**src/rtl/servo_pwm_decoder.sv**
```systemverilog
// Servo PWM decoder: measures the high time of a hobby-servo pulse and maps it to an 8-bit position.
// Optional glitch filter on the synchronized input is enabled by defining SERVO_DEC_FILTER_EN.
module servo_pwm_decoder #(
  parameter int unsigned MIN_PW  = 25000,
  parameter int unsigned MAX_PW  = 50000,
  parameter int unsigned STEP    = 98,
  parameter int unsigned TIMEOUT = 600000
) (
  input  logic        clk,
  input  logic        rst_n,
  input  logic        pwm_in,
  output logic [7:0]  position,
  output logic [19:0] pulse_width,
  output logic        valid,
  output logic        err_range,
  output logic        timeout,
  output logic        locked
);

  localparam int PW = $clog2(TIMEOUT + 1);
  localparam int SW = (STEP > 1) ? $clog2(STEP) : 1;

  localparam logic [19:0]   MIN_W  = 20'(MIN_PW);
  localparam logic [19:0]   MAX_W  = 20'(MAX_PW);
  localparam logic [19:0]   WIN_LO = 20'(MIN_PW / 2);
  localparam logic [19:0]   WIN_HI = 20'(MAX_PW + MIN_PW / 2);
  localparam logic [PW-1:0] TO_MAX = PW'(TIMEOUT);
  localparam logic [PW-1:0] TO_PRE = PW'(TIMEOUT - 1);
  localparam logic [SW-1:0] PS_END = SW'(STEP - 1);

  typedef enum logic [1:0] {ARM, WAIT_RISE, HIGH, DONE} state_t;

  state_t        state;
  logic [1:0]    sync_ff;
  logic          sync_in;
  logic          lvl;
  logic          lvl_q;
  logic          rise;
  logic          to_hit;
  logic [19:0]   width;
  logic [PW-1:0] period;
  logic [SW-1:0] presc;
  logic [7:0]    acc;
  logic [3:0]    arm_cnt;

  always_ff @(posedge clk or negedge rst_n) begin
    if (!rst_n) sync_ff <= '0;
    else        sync_ff <= {sync_ff[0], pwm_in};
  end
  assign sync_in = sync_ff[1];

`ifdef SERVO_DEC_FILTER_EN
  // Level changes only after four identical samples (three held plus the current one).
  logic [2:0] filt_hist;
  always_ff @(posedge clk or negedge rst_n) begin
    if (!rst_n) begin
      filt_hist <= '0;
      lvl       <= 1'b0;
    end else begin
      filt_hist <= {filt_hist[1:0], sync_in};
      if (sync_in && (&filt_hist))        lvl <= 1'b1;
      else if (!sync_in && !(|filt_hist)) lvl <= 1'b0;
    end
  end
`else
  assign lvl = sync_in;
`endif

  assign rise   = lvl && !lvl_q;
  assign to_hit = (state != ARM) && !rise && (period == TO_PRE);

  always_ff @(posedge clk or negedge rst_n) begin
    if (!rst_n) begin
      state       <= ARM;
      lvl_q       <= 1'b0;
      width       <= '0;
      period      <= '0;
      presc       <= '0;
      acc         <= '0;
      arm_cnt     <= '0;
      position    <= '0;
      pulse_width <= '0;
      valid       <= 1'b0;
      err_range   <= 1'b0;
      timeout     <= 1'b0;
      locked      <= 1'b0;
    end else begin
      lvl_q     <= lvl;
      valid     <= 1'b0;
      err_range <= 1'b0;
      if (state == ARM) begin
        // Synchronizer/filter flops come out of reset low; let them fill with the
        // real line level first, or a pulse already high would look like a fresh rise.
        period <= '0;
        if (arm_cnt != '1) arm_cnt <= arm_cnt + 4'd1;
        else if (!lvl)     state   <= WAIT_RISE;
      end else begin
        if (rise) begin
          period  <= '0;
          timeout <= 1'b0;
        end else if (period != TO_MAX) begin
          period <= period + PW'(1);
        end

        if (to_hit) begin
          timeout <= 1'b1;
          locked  <= 1'b0;
          state   <= WAIT_RISE;
        end else begin
          case (state)
            WAIT_RISE: if (rise) begin
              state <= HIGH;
              width <= 20'd1;
              presc <= '0;
              acc   <= '0;
            end
            HIGH: if (lvl) begin
              if (width != '1) width <= width + 20'd1;
              if (width >= MIN_W) begin
                if (presc == PS_END) begin
                  presc <= '0;
                  if (acc != 8'hff) acc <= acc + 8'd1;
                end else begin
                  presc <= presc + SW'(1);
                end
              end
            end else begin
              state <= DONE;
              if (width >= WIN_LO && width <= WIN_HI) begin
                valid       <= 1'b1;
                locked      <= 1'b1;
                pulse_width <= width;
                // Over-long pulses pin to full scale regardless of STEP rounding.
                position    <= (width >= MAX_W) ? 8'hff : acc;
              end else begin
                err_range <= 1'b1;
                locked    <= 1'b0;
              end
            end
            DONE:    state <= WAIT_RISE;
            default: state <= ARM;
          endcase
        end
      end
    end
  end

endmodule

```
**config.mk**
```make
export PLATFORM = asap7
export DESIGN_NAME = servo_pwm_decoder
export DESIGN_NICKNAME = d
export VERILOG_FILES = /design/src/rtl/servo_pwm_decoder.sv
export SDC_FILE = /design/constraint.sdc
export NUM_CORES = 1
export LEC_CHECK = 0
export BUFFER_PORTS_ARGS = -buffer_cell BUFx2_ASAP7_75t_R
export CAP_MARGIN = 15
export CORE_UTILIZATION = 45
export CORNER = BC
export CTS_BUF_LIST = BUFx4_ASAP7_75t_R BUFx8_ASAP7_75t_R
export DETAILED_ROUTE_END_ITERATION = 8
export GPL_ROUTABILITY_DRIVEN = 0
export SLEW_MARGIN = 20
export SYNTH_ARGS = -nofsm -noshare
export SYNTH_HDL_FRONTEND = slang
export SYNTH_SLANG_ARGS = --single-unit
```
**constraint.sdc**
```tcl
# times in ps, capacitances in fF
create_clock -name clk -period 484 [get_ports clk]
set_input_delay 24.2 -clock clk [delete_from_list [all_inputs] [get_ports clk]]
set_output_delay 24.2 -clock clk [all_outputs]
set_load 2 [all_outputs]
```
==> out/metrics.json <==
{
  "timing.hold.worst_endpoint": "sync_ff[0]$_DFF_PN0_",
  "initial_core_util": 0.461,
  "critical_path_arrival_ps": 383,
  "postLayoutSetupSlackWorst_ps": 146,
  "postRouteWirelength_um": 1510,
  "compound_gate_portion_of_the_synthesized_area": 0.199,
  "fin_crit_sh": 0.698,
  "m2_length_um": 599,
  "timing.setup.critical_path_class": "flip-flop to flip-flop",
  "crit_path_cell_trace": "NAND2x1 > OA21x2 > AND4x1 > AO211x2 > NOR2x1 > BUFx3 > OA21x2",
  "total_m3_wirelength_after_detailed_routing_um": 742,
  "clockRootBuffer": "BUFx4",
  "tritoncts": "built",
  "finalSetupViolations": 0,
  "critical_path.max_stage_delay_ps": 70,
  "worstSetupEndpointType": "flip-flop",
  "final_max_slew_viol_count": 0,
  "cellPowerDensity_nw_per_um2": 4610,
  "ys_ff_latch": 96,
  "grt.overflow.total": 0,
  "fraction_of_layout_instances_using_a_drive_strength_above_1": 0.235,
  "largest_net_degree_at_the_start_of_global_routing": 53,
  "ys.warnings.count": 1,
  "seq_area_frac_synth": 0.462,
  "synth_area_um2": 78.7,
  "total_die_area_um2": 232,
  "worst_hold_startpoint": "pwm_in",
  "synth-simple-area-share": 0.242,
  "grt_pass1_wl_um": 2480,
  "timing.final.crit_period_ps": 338,
  "placement_rows": 48,
  "insertedDiodeCount": 0,
  "synthXorXnorAreaFrac": 0.0104,
  "drt_first_pass_iters": 4,
  "worst_setup_path_startpoint": "state[0]$_DFFE_PN0P_",
  "via_count_of_the_first_global_routing_pass": 5068,
  "critical-path-slowest-cell": "DFFASRHQNx1",
  "detail_route.wl_per_cell_um": 1.94,
  "clock_tree.htree_level_count": 3,
  "outcome": "finished, final reports clean",
  "die-width_um": 15.2,
  "reg2reg_setup_slack_ps": 146,
  "tightest_slew_ps": 164,
  "gr-usage-all-layers": 0.0820,
  "timing.critical_path.required_ps": 529,
  "synth_adder_area_share": 0,
  "worst_reg2reg_path_endpoint": "pulse_width[0]$_DFFE_PN0P_",
  "cts_inserted_buffers": 9,
  "via_count": 5525,
  "finalHoldViolations": 0,
  "crit_path_frequent_cell": "OA21x2",
  "worst-path-max-fanout": 29,
  "dr_wl_m4_um": 129,
  "syn_to_final_growth_pct": 11.1,
  "synth-async-reset-ratio": 1.00,
  "drt_drc_violations_left": 0,
  "synthFlopType": "DFFASRHQNx1",
  "core_region_area_um2": 171,
  "achievable-frequency_mhz": 2960,
  "synthesis.instances": 565,
  "place_ws_ps": 154,
  "crit_path_start_kind": "flip-flop",
  "drt_first_iter_violations": 221,
  "nNetsFinal": 681,
  "combinational_family_with_the_most_area_after_synthesis": "simple AND/OR/NAND/NOR gates",
  "numClockSinks": 96,
  "rsz0062_at_grt": "no",
  "numPortBuffers": 34,
  "fin_setup_tns_ps": 0,
  "netlist-cell-type-count": 38,
  "worst_ir_drop_vdd_uv": 1430,
  "path_clk_slew_ps": 23,
  "final.setup_skew_ps": 5.01,
  "max_slew_margin": 0.486,
  "detail_route.vias_per_cell": 7.11,
  "cap_violations": 0,
  "static-leakage-power_uw": 0.0416,
  "antenna_left": 0,
  "fillCellCount": 916,
  "synth_area_per_cell_um2": 0.139,
  "regToRegStartpoint": "state[0]$_DFFE_PN0P_",
  "timing.hold.worst_path_depth": 4,
  "worst_skew_pair.late_latency_ps": 50,
  "ff2ff_path_depth": 7,
  "die_y_um": 15.2,
  "cts_max_path_buffers": 2,
  "top_level_ports": 35,
  "cts_setup_buffers": 0,
  "detailed_place_hpwl_um": 1060,
  "timing.hold.worst.class": "input port to flip-flop"
}
[flip-flops by register name, summed over array words and instances (netlist names), 2 cells and up]
| signal | flops |
|---|---|
| acc | 8 |
| arm_cnt | 4 |
| period | 20 |
| position | 8 |
| presc | 7 |
| pulse_width | 20 |
| state | 2 |
| sync_ff | 2 |
| width | 20 |
[synthesized netlist by cell type (2+ instances only)]
cell type	instances	area [um2]
INVx1	90	3.94
BUFx6f	2	0.292
AOI21x1	27	3.15
AO221x2	8	1.28
NOR2x1	18	1.57
AO21x1	21	1.84
DFFASRHQNx1	96	36.4
OR4x1	18	1.84
AO221x1	11	1.60
OA211x2	10	1.17
AND5x1	7	0.816
OR5x1	3	0.350
AND2x2	20	1.75
AND4x1	23	2.35
BUFx3	5	0.437
OR3x1	34	2.97
BUFx4f	2	0.233
NAND2x1	17	1.49
BUFx2	25	1.82
AO32x1	3	0.350
AOI211x1	5	0.875
OR2x2	28	2.45
OAI21x1	14	1.63
XOR2x2	3	0.481
AND3x1	33	2.89
OAI22x1	2	0.292
OA21x2	29	2.96
[logic make-up (layout without fill, tap and decap cells)]
logic type / Yosys count / after routing
other: 1 / 96
AND/OR/NAND/NOR: 205 / 205
XOR/XNOR: 5 / 5
AO/OA/AOI/OAI: 133 / 133
flip-flops: 96 / 96
buffers and inverters: 125 / 146
[layout make-up]
type,count,area [um2],share of cell area
Tap cell,96,2.80,0.0320
Timing Repair Buffer,41,3.09,0.0353
Inverter,91,4.02,0.0460
Sequential cell,96,36.4,0.416
Tie cell,96,4.20,0.0480
Multi-Input combinational cell,343,35.5,0.406
Clock buffer,11,1.27,0.0145
Clock inverter,3,0.219,0.00250
[report_power, final]
group / internal [uW] / switching [uW] / leakage, uW
combinational: 16.4 / 34.2 / 0.0306
sequential: 179 / 9.48 / 0.00981
clock: 66.2 / 97.8 / 0.00114
total: 262 / 141 / 0.0416
[cells in the final DEF, fill, tap and decap left out, types with 14 or more instances in the layout]
master and n:
BUFx2 38, OAI21x1 14, AND4x1 23, OR4x1 18, TIEHIx1 96, DFFASRHQNx1 96
AND3x1 33, OA21x2 29, INVx1 90, NOR2x1 18, AND2x2 20, OR2x2 28
AOI21x1 27, OR3x1 34, AO21x1 21, NAND2x1 17
[how the worst max path moves through the flow]
stage                            endpoint
3_3_place_gp   pulse_width[0]$_DFFE_PN0P_
5_1_grt        pulse_width[1]$_DFFE_PN0P_
2_1_floorplan       width[14]$_DFFE_PN0P_
6_report       pulse_width[0]$_DFFE_PN0P_
4_1_cts        pulse_width[1]$_DFFE_PN0P_
3_5_place_dp   pulse_width[1]$_DFFE_PN0P_
[worst max-delay path: cells and delay by family (launching register included)]
| family | cells | cell delay, ps |
|---|---|---|
| compound gates | 3 | 121 |
| simple gates | 3 | 84 |
| flops | 1 | 70 |
| buf+inv | 1 | 38 |
[timing repair]
action / in CTS / in global routing
gates resized for setup: 0 / 0
endpoints found under the setup margin: 0 / 0
hold buffers: 4 / 0
endpoints found under the hold margin: 3 / 0
[metrics by stage]
stage / cell area, um2 / hold slack, ps / std cells / utilization / power, uW
finish: 87.5 / 5.66 / 777 / 0.512 / 403
global route: 87.5 / 3.78 / 777 / 0.512 / 419
detailed placement: 85.7 / 25.4 / 759 / 0.502 / 244
CTS: 87.5 / 5.36 / 777 / 0.512 / 407
floorplan: 82.9 / 7.30 / 660 / - / 235
global placement: 85.6 / 25.3 / 758 / 0.501 / 244
[per-layer routing]
layer,global-route usage,part of all wire
M2,0.195,0.40
M3,0.162,0.49
M4,0.0192,0.085
M6,0,0
M7,0,0
M5,0.0254,0.026
(Power assumes the default switching activity.)
